===== config.mk =====
export PLATFORM = ihp-sg13g2
export DESIGN_NAME = ram_port_arbiter_flat
export DESIGN_NICKNAME = d
export VERILOG_FILES = /design/src/rtl/ram_port_arbiter_pkg.sv /design/src/rtl/ram_port_arbiter_if.sv /design/src/rtl/Mem256x16.sv /design/src/rtl/ram_port_arbiter.sv /design/src/flat_wrapper.sv
export SDC_FILE = /design/constraint.sdc
export NUM_CORES = 2
export LEC_CHECK = 0
export BUFFER_PORTS_ARGS = -buffer_cell sg13g2_buf_2
export CAP_MARGIN = 5
export CORE_MARGIN = 20
export CORE_UTILIZATION = 46
export DETAILED_ROUTE_END_ITERATION = 6
export GPL_TIMING_DRIVEN = 0
export HOLD_SLACK_MARGIN = 0.12
export PLACE_DENSITY_LB_ADDON = 0.12
export SETUP_SLACK_MARGIN = 0.05
export SLEW_MARGIN = 20
export SYNTH_ARGS = -nofsm -noshare
export SYNTH_HDL_FRONTEND = slang
export SYNTH_SLANG_ARGS = --single-unit

===== constraint.sdc =====
create_clock -name clk -period 3 [get_ports clk]
set_clock_uncertainty 0.2 [all_clocks]
set_input_delay 0.75 -clock clk [delete_from_list [all_inputs] [get_ports clk]]
set_output_delay 0.75 -clock clk [all_outputs]
set_load 0.02 [all_outputs]

===== src/rtl/ram_port_arbiter_pkg.sv =====
// Shared widths, requester count and lock FSM encoding for the RAM port arbiter.
package ram_port_arbiter_pkg;

    localparam int ADDR_W  = 8;
    localparam int DATA_W  = 16;
    localparam int NUM_REQ = 2;

    typedef enum logic [1:0] {
        ST_UNLOCKED = 2'd0,
        ST_LOCKED0  = 2'd1,
        ST_LOCKED1  = 2'd2
    } lock_state_e;

    // One-hot grant vector for a requester index.
    function automatic logic [NUM_REQ-1:0] req_onehot(input logic id);
        return id ? 2'b10 : 2'b01;
    endfunction

endpackage


===== src/rtl/ram_port_arbiter_if.sv =====
// Requester-side bus of the RAM port arbiter: requests, write data, grants, read data, contention counter.
interface ram_port_arbiter_if;
    import ram_port_arbiter_pkg::*;

    logic [NUM_REQ-1:0]        req;
    logic [NUM_REQ-1:0]        we;
    logic [NUM_REQ-1:0]        lock;
    logic [NUM_REQ*ADDR_W-1:0] addr;
    logic [NUM_REQ*DATA_W-1:0] wdata;
    logic [NUM_REQ-1:0]        gnt;
    logic [NUM_REQ-1:0]        rvalid;
    logic [DATA_W-1:0]         rdata;
    logic                      conflict_clr;
    logic [15:0]               conflict_cnt;

    modport master (
        output req, we, lock, addr, wdata, conflict_clr,
        input  gnt, rvalid, rdata, conflict_cnt
    );

    modport slave (
        input  req, we, lock, addr, wdata, conflict_clr,
        output gnt, rvalid, rdata, conflict_cnt
    );

endinterface


===== src/rtl/Mem256x16.sv =====
// 256x16 single-clock RAM with separate read/write ports, registered read and a read-valid flag.
module Mem256x16
    import ram_port_arbiter_pkg::*;
(
    input  logic              i_clk,
    input  logic              i_rst_n,
    input  logic              i_wr_en,
    input  logic [ADDR_W-1:0] i_wr_addr,
    input  logic [DATA_W-1:0] i_wr_data,
    input  logic              i_rd_en,
    input  logic [ADDR_W-1:0] i_rd_addr,
    output logic [DATA_W-1:0] o_rd_data,
    output logic              o_valid_out
);

    logic [DATA_W-1:0] r_mem [2**ADDR_W];
    logic [DATA_W-1:0] r_rd_data;
    logic              r_valid;

    // Storage array and registered read; contents are never reset so they survive rst_n.
    always_ff @(posedge i_clk) begin
        if (i_wr_en) begin
            r_mem[i_wr_addr] <= i_wr_data;
        end
        if (i_rd_en) begin
            r_rd_data <= r_mem[i_rd_addr];
        end
    end

    // Read-valid flag follows a read enable by one cycle; reset drops an in-flight read.
    always_ff @(posedge i_clk or negedge i_rst_n) begin
        if (!i_rst_n) begin
            r_valid <= 1'b0;
        end else begin
            r_valid <= i_rd_en;
        end
    end

    assign o_rd_data   = r_rd_data;
    assign o_valid_out = r_valid;

endmodule


===== src/rtl/ram_port_arbiter.sv =====
// Two-requester arbiter for a shared 256x16 RAM: round-robin grant, lock for read-modify-write
// with a bounded lock time, one-cycle read latency and a saturating contention counter.
module ram_port_arbiter
    import ram_port_arbiter_pkg::*;
#(
    parameter int unsigned LOCK_MAX = 16
) (
    input  logic              clk,
    input  logic              rst_n,
    ram_port_arbiter_if.slave bus
);

    localparam logic [7:0] TIMER_LAST = 8'(LOCK_MAX - 1);

    lock_state_e        r_state, w_state_next;
    logic               r_last, w_last_next;
    logic [7:0]         r_timer, w_timer_next;
    logic               r_owner;
    logic [DATA_W-1:0]  r_rdata_hold;
    logic [15:0]        r_conflict_cnt;

    logic [NUM_REQ-1:0] w_gnt;
    logic [NUM_REQ-1:0] w_acc;
    logic [NUM_REQ-1:0] w_rvalid;
    logic               w_acc_valid;
    logic               w_acc_id;
    logic               w_acc_we;
    logic               w_locked_id;
    logic [ADDR_W-1:0]  w_addr_arr  [NUM_REQ];
    logic [DATA_W-1:0]  w_wdata_arr [NUM_REQ];
    logic               w_mem_valid;
    logic [DATA_W-1:0]  w_mem_rdata;

    genvar gi;
    generate
        for (gi = 0; gi < NUM_REQ; gi++) begin : g_req
            assign w_addr_arr[gi]  = bus.addr[gi*ADDR_W +: ADDR_W];
            assign w_wdata_arr[gi] = bus.wdata[gi*DATA_W +: DATA_W];
            assign w_rvalid[gi]    = w_mem_valid && (r_owner == 1'(gi));
        end
    endgenerate

    assign w_acc       = bus.req & w_gnt;
    assign w_acc_valid = |w_acc;
    assign w_acc_id    = w_acc[1];
    assign w_acc_we    = bus.we[w_acc_id];
    assign w_locked_id = (r_state == ST_LOCKED1);

    // Grant: round-robin when unlocked, only the lock holder while locked, nothing in reset.
    always_comb begin
        w_gnt = '0;
        if (rst_n) begin
            case (r_state)
                ST_UNLOCKED: w_gnt = (bus.req == 2'b11) ? req_onehot(~r_last) : bus.req;
                ST_LOCKED0,
                ST_LOCKED1:  w_gnt = bus.req & req_onehot(w_locked_id);
                default:     w_gnt = '0;
            endcase
        end
    end

    // Lock FSM next state, round-robin pointer and lock timer.
    always_comb begin
        w_state_next = r_state;
        w_last_next  = r_last;
        w_timer_next = r_timer;
        case (r_state)
            ST_UNLOCKED: begin
                if (w_acc_valid) begin
                    w_last_next = w_acc_id;
                    if (bus.lock[w_acc_id]) begin
                        w_state_next = w_acc_id ? ST_LOCKED1 : ST_LOCKED0;
                        w_timer_next = 8'd0;
                    end
                end
            end
            ST_LOCKED0,
            ST_LOCKED1: begin
                if (r_timer == TIMER_LAST) begin
                    // Lock held too long: release and let the other requester win next contention.
                    w_state_next = ST_UNLOCKED;
                    w_last_next  = w_locked_id;
                    w_timer_next = 8'd0;
                end else if (w_acc_valid) begin
                    w_last_next = w_locked_id;
                    if (!bus.lock[w_locked_id]) begin
                        w_state_next = ST_UNLOCKED;
                        w_timer_next = 8'd0;
                    end else begin
                        w_timer_next = r_timer + 8'd1;
                    end
                end else if (!bus.req[w_locked_id]) begin
                    w_state_next = ST_UNLOCKED;
                    w_timer_next = 8'd0;
                end else begin
                    w_timer_next = r_timer + 8'd1;
                end
            end
            default: begin
                w_state_next = ST_UNLOCKED;
                w_timer_next = 8'd0;
            end
        endcase
    end

    // Lock FSM state register; reset points the round-robin so requester 0 wins first.
    always_ff @(posedge clk or negedge rst_n) begin
        if (!rst_n) begin
            r_state <= ST_UNLOCKED;
            r_last  <= 1'b1;
            r_timer <= 8'd0;
        end else begin
            r_state <= w_state_next;
            r_last  <= w_last_next;
            r_timer <= w_timer_next;
        end
    end

    // Remember which requester issued the read that is currently in the RAM pipeline.
    always_ff @(posedge clk or negedge rst_n) begin
        if (!rst_n) begin
            r_owner <= 1'b0;
        end else if (w_acc_valid && !w_acc_we) begin
            r_owner <= w_acc_id;
        end
    end

    // Hold the last returned read word so rdata stays stable between reads.
    always_ff @(posedge clk or negedge rst_n) begin
        if (!rst_n) begin
            r_rdata_hold <= '0;
        end else if (w_mem_valid) begin
            r_rdata_hold <= w_mem_rdata;
        end
    end

    // Saturating count of cycles where both requesters ask; clear wins over increment.
    always_ff @(posedge clk or negedge rst_n) begin
        if (!rst_n) begin
            r_conflict_cnt <= 16'd0;
        end else if (bus.conflict_clr) begin
            r_conflict_cnt <= 16'd0;
        end else if (bus.req == 2'b11 && r_conflict_cnt != 16'hFFFF) begin
            r_conflict_cnt <= r_conflict_cnt + 16'd1;
        end
    end

    Mem256x16 u_mem (
        .i_clk       (clk),
        .i_rst_n     (rst_n),
        .i_wr_en     (w_acc_valid && w_acc_we),
        .i_wr_addr   (w_addr_arr[w_acc_id]),
        .i_wr_data   (w_wdata_arr[w_acc_id]),
        .i_rd_en     (w_acc_valid && !w_acc_we),
        .i_rd_addr   (w_addr_arr[w_acc_id]),
        .o_rd_data   (w_mem_rdata),
        .o_valid_out (w_mem_valid)
    );

    assign bus.gnt          = w_gnt;
    assign bus.rvalid       = w_rvalid;
    assign bus.rdata        = w_mem_valid ? w_mem_rdata : r_rdata_hold;
    assign bus.conflict_cnt = r_conflict_cnt;

endmodule


===== src/flat_wrapper.sv =====
// flat-port wrapper written by rule: the top's interface ports become plain ports
module ram_port_arbiter_flat import ram_port_arbiter_pkg::*;
#(
    parameter int unsigned LOCK_MAX = 16
)
  (clk, rst_n, bus_req, bus_we, bus_lock, bus_addr, bus_wdata, bus_conflict_clr, bus_gnt, bus_rvalid, bus_rdata, bus_conflict_cnt);
  ram_port_arbiter_if bus_i ();
  input  logic clk;
  input  logic rst_n;
  input wire logic [$bits(bus_i.req)-1:0] bus_req;
  input wire logic [$bits(bus_i.we)-1:0] bus_we;
  input wire logic [$bits(bus_i.lock)-1:0] bus_lock;
  input wire logic [$bits(bus_i.addr)-1:0] bus_addr;
  input wire logic [$bits(bus_i.wdata)-1:0] bus_wdata;
  input wire logic [$bits(bus_i.conflict_clr)-1:0] bus_conflict_clr;
  output wire logic [$bits(bus_i.gnt)-1:0] bus_gnt;
  output wire logic [$bits(bus_i.rvalid)-1:0] bus_rvalid;
  output wire logic [$bits(bus_i.rdata)-1:0] bus_rdata;
  output wire logic [$bits(bus_i.conflict_cnt)-1:0] bus_conflict_cnt;
  assign bus_i.req = bus_req;
  assign bus_i.we = bus_we;
  assign bus_i.lock = bus_lock;
  assign bus_i.addr = bus_addr;
  assign bus_i.wdata = bus_wdata;
  assign bus_i.conflict_clr = bus_conflict_clr;
  assign bus_gnt = bus_i.gnt;
  assign bus_rvalid = bus_i.rvalid;
  assign bus_rdata = bus_i.rdata;
  assign bus_conflict_cnt = bus_i.conflict_cnt;
  ram_port_arbiter #(.LOCK_MAX(LOCK_MAX)) u_core (.clk(clk), .rst_n(rst_n), .bus(bus_i));
endmodule

==> Yosys cells after proc, flatten, opt, wreduce, memory -nomap -nowiden <==
Memory sizes are Yosys's and may differ from the RTL's. A register that Yosys moved wholly into a read port is not among the register bits.
Cells that the tools add are included.
{ "totals": {"input_bits": 57, "ff_bits": 45, "out_inout_bits": 36, "ram_bits": 4096, "elab_cells": 84, "mem_count": 1} }
{ "mem_list": {"columns": ["memory", "words", "width", "read_ports", "rd_ports_with_merged_regs", "write_ports", "line", "rtl"], "rows": [
  ["u_core.u_mem.r_mem", 256, 16, 1, 1, 1, "Mem256x16.sv:16", "logic [DATA_W-1:0] r_mem [2**ADDR_W];"]
]} }
{ "op_classes": {"n_reduce_logical": 14, "muxes": 43, "n_lt_le_gt_ge": 3, "add_sub_neg": 2, "n_bitwise": 4, "eq_ne": 10} }
{ "op_table": {"columns": ["op", "count"], "rows": [
  ["two-way mux 16 bit", 6],
  ["two-way mux 8 bit", 9],
  ["two-way mux 2 bit", 11],
  ["adder 16 x 1 -> 16 bit (second input constant)", 1],
  ["inequality test 16 bit (second input constant)", 1],
  ["case mux 8 bit (2 select lines)", 1],
  ["two-way mux 1 bit", 13],
  ["adder 8 x 1 -> 8 bit (second input constant)", 1],
  ["== test 8 x 4 -> 1 bit (second input constant)", 1],
  ["case mux 2 bit (2 select lines)", 2],
  ["logical AND 1 bit", 5],
  ["bitwise AND 2 bit", 2],
  ["== test 2 bit (second input constant)", 2],
  ["less-than comparator 1 x 2 -> 1 bit (second input constant)", 2],
  ["inequality test 2 x 1 -> 1 bit (second input constant)", 2],
  ["inequality test 4 x 2 -> 1 bit (second input constant)", 1],
  ["inequality test 4 bit (second input constant)", 1],
  ["AND reduction 4 bit", 1],
  ["nonzero test 2 bit", 2],
  ["OR reduction 2 bit", 2],
  ["inequality test 3 x 1 -> 1 bit (second input constant)", 1],
  ["AND reduction 3 bit", 1],
  ["== test 2 x 1 -> 1 bit (second input constant)", 1],
  ["greater-or-equal comparator 2 bit (second input constant)", 1],
  ["other kinds (6)", 6]
]} }

==> Logic depth before layout (Yosys ltp) <==
{ "depth": {"ltp_word": 11, "mapped_depth": 18, "ltp_nobuf": 11} }

==> Cells and area by module <==
Synthesis repeated with hierarchy kept, for this count alone.
{ "unflattened": {"hier_cells": 12879, "area_unflattened_um2": 360498.3} }
{ "by_module_without_submodules": {"columns": ["module", "instances", "seq_area_each_um2", "area_each_um2", "cells_per_inst"], "rows": [
  ["Mem256x16", 1, 201490.9, 356194.6, 12647],
  ["ram_port_arbiter", 1, 2155.5, 4303.6, 232]
]} }

==> Worst setup path before layout <==
OpenSTA, ideal clock, no wires.
{ "synth_timing": {"kind": "in2reg", "start": "input rst_n", "end": "register u_core.u_mem.r_rd_data[13], in the netlist u_core.u_mem.o_rd_data[13] (read register of u_core.u_mem.r_mem)", "arrival_ns": 2.432, "path_buffers": 6, "required_time_ns": 2.674, "setup_time_ns": 0.126, "path_stages": 17, "setup_slack_ns": 0.242, "cell_sequence": "buf_4 > nand3b_1 > a21o_2 > buf_8 > inv_16 > mux2_2 > buf_16 > buf_16 > buf_16 > buf_16 > mux4_1 > a22oi_1 > a21oi_1 > nor4_2 > nand4_1 > nor4_2 > a21oi_1"} }
{ "synth_between": {"elab_chain_cells": 6, "elab_cells_between_ends": 11, "classes_between": "6 x mux; 2 x bitwise; 3 x reduce/logical"} }
{ "synth_rtl": {"columns": ["item", "line", "rtl"], "rows": [
  ["start, declared", "flat_wrapper.sv:9", "input logic rst_n;"],
  ["two-way mux 2 bit (*)", "ram_port_arbiter.sv:52", "if (rst_n) begin"],
  ["bitwise AND 2 bit (*)", "ram_port_arbiter.sv:43", "assign w_acc = bus.req & w_gnt;"],
  ["inverter 1 -> 2 bit (not written as such) / two-way mux 1 bit (equally long branches)", "ram_port_arbiter.sv:155, ram_port_arbiter.sv:46", null],
  ["two-way mux 8 bit (not written as such) / two-way mux 1 bit (equally long branches)", "ram_port_arbiter.sv:155, ram_port_arbiter.sv:46", null],
  ["two-way mux 8 bit (not written as such) / logical NOT 1 bit (equally long branches)", "ram_port_arbiter.sv:155, ram_port_arbiter.sv:154", null],
  ["two-way mux 8 bit (not written as such) / logical AND 1 bit (equally long branches)", "ram_port_arbiter.sv:155, ram_port_arbiter.sv:154", null],
  ["end, declared", "Mem256x16.sv:17", "logic [DATA_W-1:0] r_rd_data;"]
]} }
Mark *: on every way between the ends. The rest lies on a longest branch, timed or not. The select of a mux whose other input is x is not followed.
A chain may end at the register's enable or synchronous reset.

==> Final worst setup path <==
{ "layout_timing": {"start": "input rst_n", "end": "register u_core.u_mem.r_rd_data[9], in the netlist u_core.u_mem.o_rd_data[9] (read register of u_core.u_mem.r_mem)"} }
The elaborated chain is that of the path after synthesis.

==> metrics.md <==
| Metric | Value |
|---|---|
| Remaining DRCs | 0 |
| Post-synth top area cell | dfrbpq_1 |
| Final ANT Viol Nets | 0 |
| Initial Utilization | 46.2% |
| Main synth FF type | dfrbpq_1 |
| Overflow after GRT | 0 |
| Synth area leaders | dfrbpq_1 (57%), a21oi_1 (11%), nor2_1 (8.8%), mux4_1 (7.9%), buf_8 (4.1%) |
| Max-fanout violation count | 34 |
| Synth-to-layout area growth | 42.2% |
| Fin util | approximately 66% |
| DP Worst Slack | -5.36 ns |
| RePlAce Congestion | between 0.6 and 0.7 |
| Worst Setup Slack, final | -1.55 ns |
| Clock sinks | a little over 4,000 |
| Slew HR | between 50% and 60% |
| Clk slew on worst S/H paths | ~0.03 ns |
| Synthesized flop and latch total | 4,157 |
| Pwr Density | around 330 nW/µm² |
| Status | finished, violations left |
| Number of max-cap violations | 0 |
| Nets | ~28,000 |
| Setup violations, final | slightly above 4,000 |
| Root Driver | buf_16 |
| First-pass GRT wire length | between 2000 and 2500 mm |
| Die X | about 920 µm |
| DRT Pass-1 Iters | 6 |
| Max Buffers Root-to-Sink | 5 |
| Synth top area share | 57.1% |
| CP arrival | ~4.8 ns |
| Min cycle time layout | 4.55 ns |
| Setup CP Type | in -> reg |
| Synth warnings | 1 |
| Gate Count Post-Synth | 17,300 |
| Combinational Power Share | between 10% and 20% |
| Sw power | around 0.04 W |
| Initial DRC count | between 30,000 and 40,000 |
| Startpoint Class | input port |
| Peak supply drop | 16.0 mV |
| Post-Route WL | 1820 mm |
| Int Pwr | 0.130 W |
| Worst Tran Pin Value | between 1 and 1.5 ns |
| Via count | between 200k and 250k |
| Number of fillers in the final layout | 35,400 |
| DR WL/cell | approximately 65 µm |
| Slowest stage delay, CP | 0.90 ns |
| Slowest cell on crit path | a221oi_1 |
| CP Max Fanout | 8 |
| Rows | about 230 |
| Slew Limit Fails | 0 |
| Vias in the first global route | ~180k |
| Synth unique cells | 41 |
| Port Buffer Count | 80 |
| TAP cells | 0 |
| Hold Slack | 0.110 ns |
| CP Cell Sequence | buf_8, buf_16, buf_4, nand3b_1, a21o_2, buf_8, inv_16, mux2_2, buf_16, buf_2, buf_16, buf_2, buf_16, buf_8, buf_8, buf_8, mux2_1, a22oi_1, nand4_1, a221oi_1, and3_1, a22oi_1 |
| Sequential Power Share | between 40% and 50% |
| CP Capture Type | flip-flop |
| RSZ-0062 raised after global routing | yes |
| Post-DP HPWL | between 1000 and 1500 mm |
| CTS H-tree lvls | 7 |
| Routed vias/inst | 7.27 |
| Area of the die | approximately 850,000 µm² |
| CTS Buf Count | roughly 720 |
| Critical Path RT | approximately 3.3 ns |
| Switching share of power | between 20% and 30% |
| Period utilization | 152% |
| Mean area per synthesized cell | between 20 and 25 µm² |
| Layout cell share with drive strength beyond 1 | roughly an eighth |
| Die H | approximately 900 µm |
| Initial antenna violation count | between 150 and 200 |
| Count leader, synth | nor2_1 |
| I/O pin total | between 90 and 100 |
| Setup TNS | -2233.35 ns |
| Max Clock Freq | roughly 0.22 GHz |
| Clock power share | approximately a third |
| Synth cell count leaders | nor2_1 (4,338), a21oi_1 (4,295), dfrbpq_1 (4,157) |
| Leakage power | 21,300 nW |
| Core Box Area | 772,000 µm² |
| Fin. Hold Viols | 0 |
| Failing checks | max-fanout violations, negative setup slack |
| Largest net degree at the start of global routing | 17 |
| Gr usage total | between 20% and 30% |
| CTS tree | done |
| Sequential element share of the synthesized area | a little under three fifths |
| Critical Path Most Common Cell | buf_8 |
| Later-pin clock latency in the skew report | around 0.61 ns |
| Post-synthesis instance area | approximately 360,000 µm² |
| Hold Path Class | reg -> reg |
-- stage by stage --
step	instances	total power [W]	area (µm²)
2_1_floorplan	21400	0.0936	387000
3_3_place_gp	21500	0.105	387000
3_5_place_dp	23300	0.108	403000
4_1_cts	27600	0.166	501000
5_1_grt	27800	0.171	506000
6_report	28000	0.170	507000
-- critical path: cells and delay by family --
kind,cells,cell delay (ns)
AND/OR/NAND/NOR,3,0.87
AO/OA/AOI/OAI,4,1.32
multiplexers,2,0.36
buffers and inverters,13,1.44
-- layer usage --
metal   wire (µm)  share of wire (%)  up-vias  global-route usage (%)
Metal5     112000                6.2        -                    4.61
Metal4     320000                 18     4054                    12.0
Metal3     763000                 42    19600                    41.9
Metal2     622000                 34    97900                    48.3
Metal1          -                  -    81800                       -
-- logic make-up (layout without fill, tap and decap cells) --
family	count (synthesis)	count (layout)	synth area share [%]
simple gates	4712	4712	9.93
other cells	1	4356	0.00203
xor+xnor	21	21	0.0854
mux	1331	1331	10.9
flops	4157	4157	57.1
compound gates	5020	5020	13.1
buf+inv	2066	8394	8.87
-- flip-flops by register name, summed over array words and instances, names as in the netlist --
signal and cells:
u_core.r_rdata_hold 16, u_core.r_owner 1, u_core.r_timer 8, u_core.u_mem.o_valid_out 1, u_core.u_mem.o_rd_data 16, u_core.bus.conflict_cnt 16, u_core.r_last 1, u_core.u_mem.r_mem 4096
u_core.r_state 2
-- final timing paths --
| kind | cells past startpoint | end | start | slack (ns) |
|---|---|---|---|---|
| max in group asynchronous | 3 | u_core.r_rdata_hold[2]$_DFF_PN0_ | rst_n | 0.94 |
| max | 22 | u_core.u_mem.o_rd_data[9]$_DFFE_PP_ | rst_n | -1.55 |
| max reg2reg | 20 | u_core.u_mem.o_rd_data[9]$_DFFE_PP_ | u_core.r_state[1]$_DFFE_PN0P_ | -1.33 |
| min | 2 | u_core.u_mem.r_mem[141][2]$_DFFE_PP_ | u_core.u_mem.r_mem[141][2]$_DFFE_PP_ | 0.11 |
| min reg2reg | 2 | u_core.u_mem.r_mem[141][2]$_DFFE_PP_ | u_core.u_mem.r_mem[141][2]$_DFFE_PP_ | 0.11 |
| min in group asynchronous | 3 | u_core.bus.conflict_cnt[10]$_DFFE_PN0P_ | rst_n | 0.76 |
-- power by group through the flow --
stage	Clock, W	Combinational (W)	Sequential [W]
after floorplan	0	0.0107	0.0829
after global placement	0	0.0211	0.0835
after detailed placement	0	0.0246	0.0836
after CTS	0.0531	0.0302	0.0827
after global routing	0.0552	0.0322	0.0831
final	0.0543	0.0326	0.0829
-- final cells by class --
cell class	instances	area [µm²]	area share, %
multi-input cells	11100	122000	24.1
tie cells	4112	29800	5.88
inverters	27	178	0.0351
repair buffers	5608	83500	16.5
plain buffers	2033	33700	6.65
clock buffers	726	32900	6.49
diodes	244	1330	0.262
flip-flops and latches	4157	204000	40.1
-- repair_timing --
item,4_1_cts,5_1_grt
endpoints found under the setup margin,4133,4105
pin swaps,131,167
gates resized for setup,981,433
setup buffers,144,142
hold endpoints to repair,3473,2
hold buffers,3463,2
-- cells in the final DEF, fill, tap and decap left out, types with 16 or more instances in the layout --
cell and count:
a21oi_1 4231, buf_16 984, mux2_1 575, buf_1 1805
mux4_1 740, a21oi_2 64, and2_1 29, nand2_2 23
nor2_2 74, xor2_1 16, buf_8 883, inv_1 25
buf_4 704, nand4_1 77, nor2_1 4331, nand2_1 48
dlygate4sd3_1 3465, mux2_2 16, antennanp 244, nand3_1 24
a22oi_1 708, tiehi 4112, buf_2 526, nor4_2 29
dfrbpq_1 4155
Note: power is estimated with default switching activity, not from simulation.
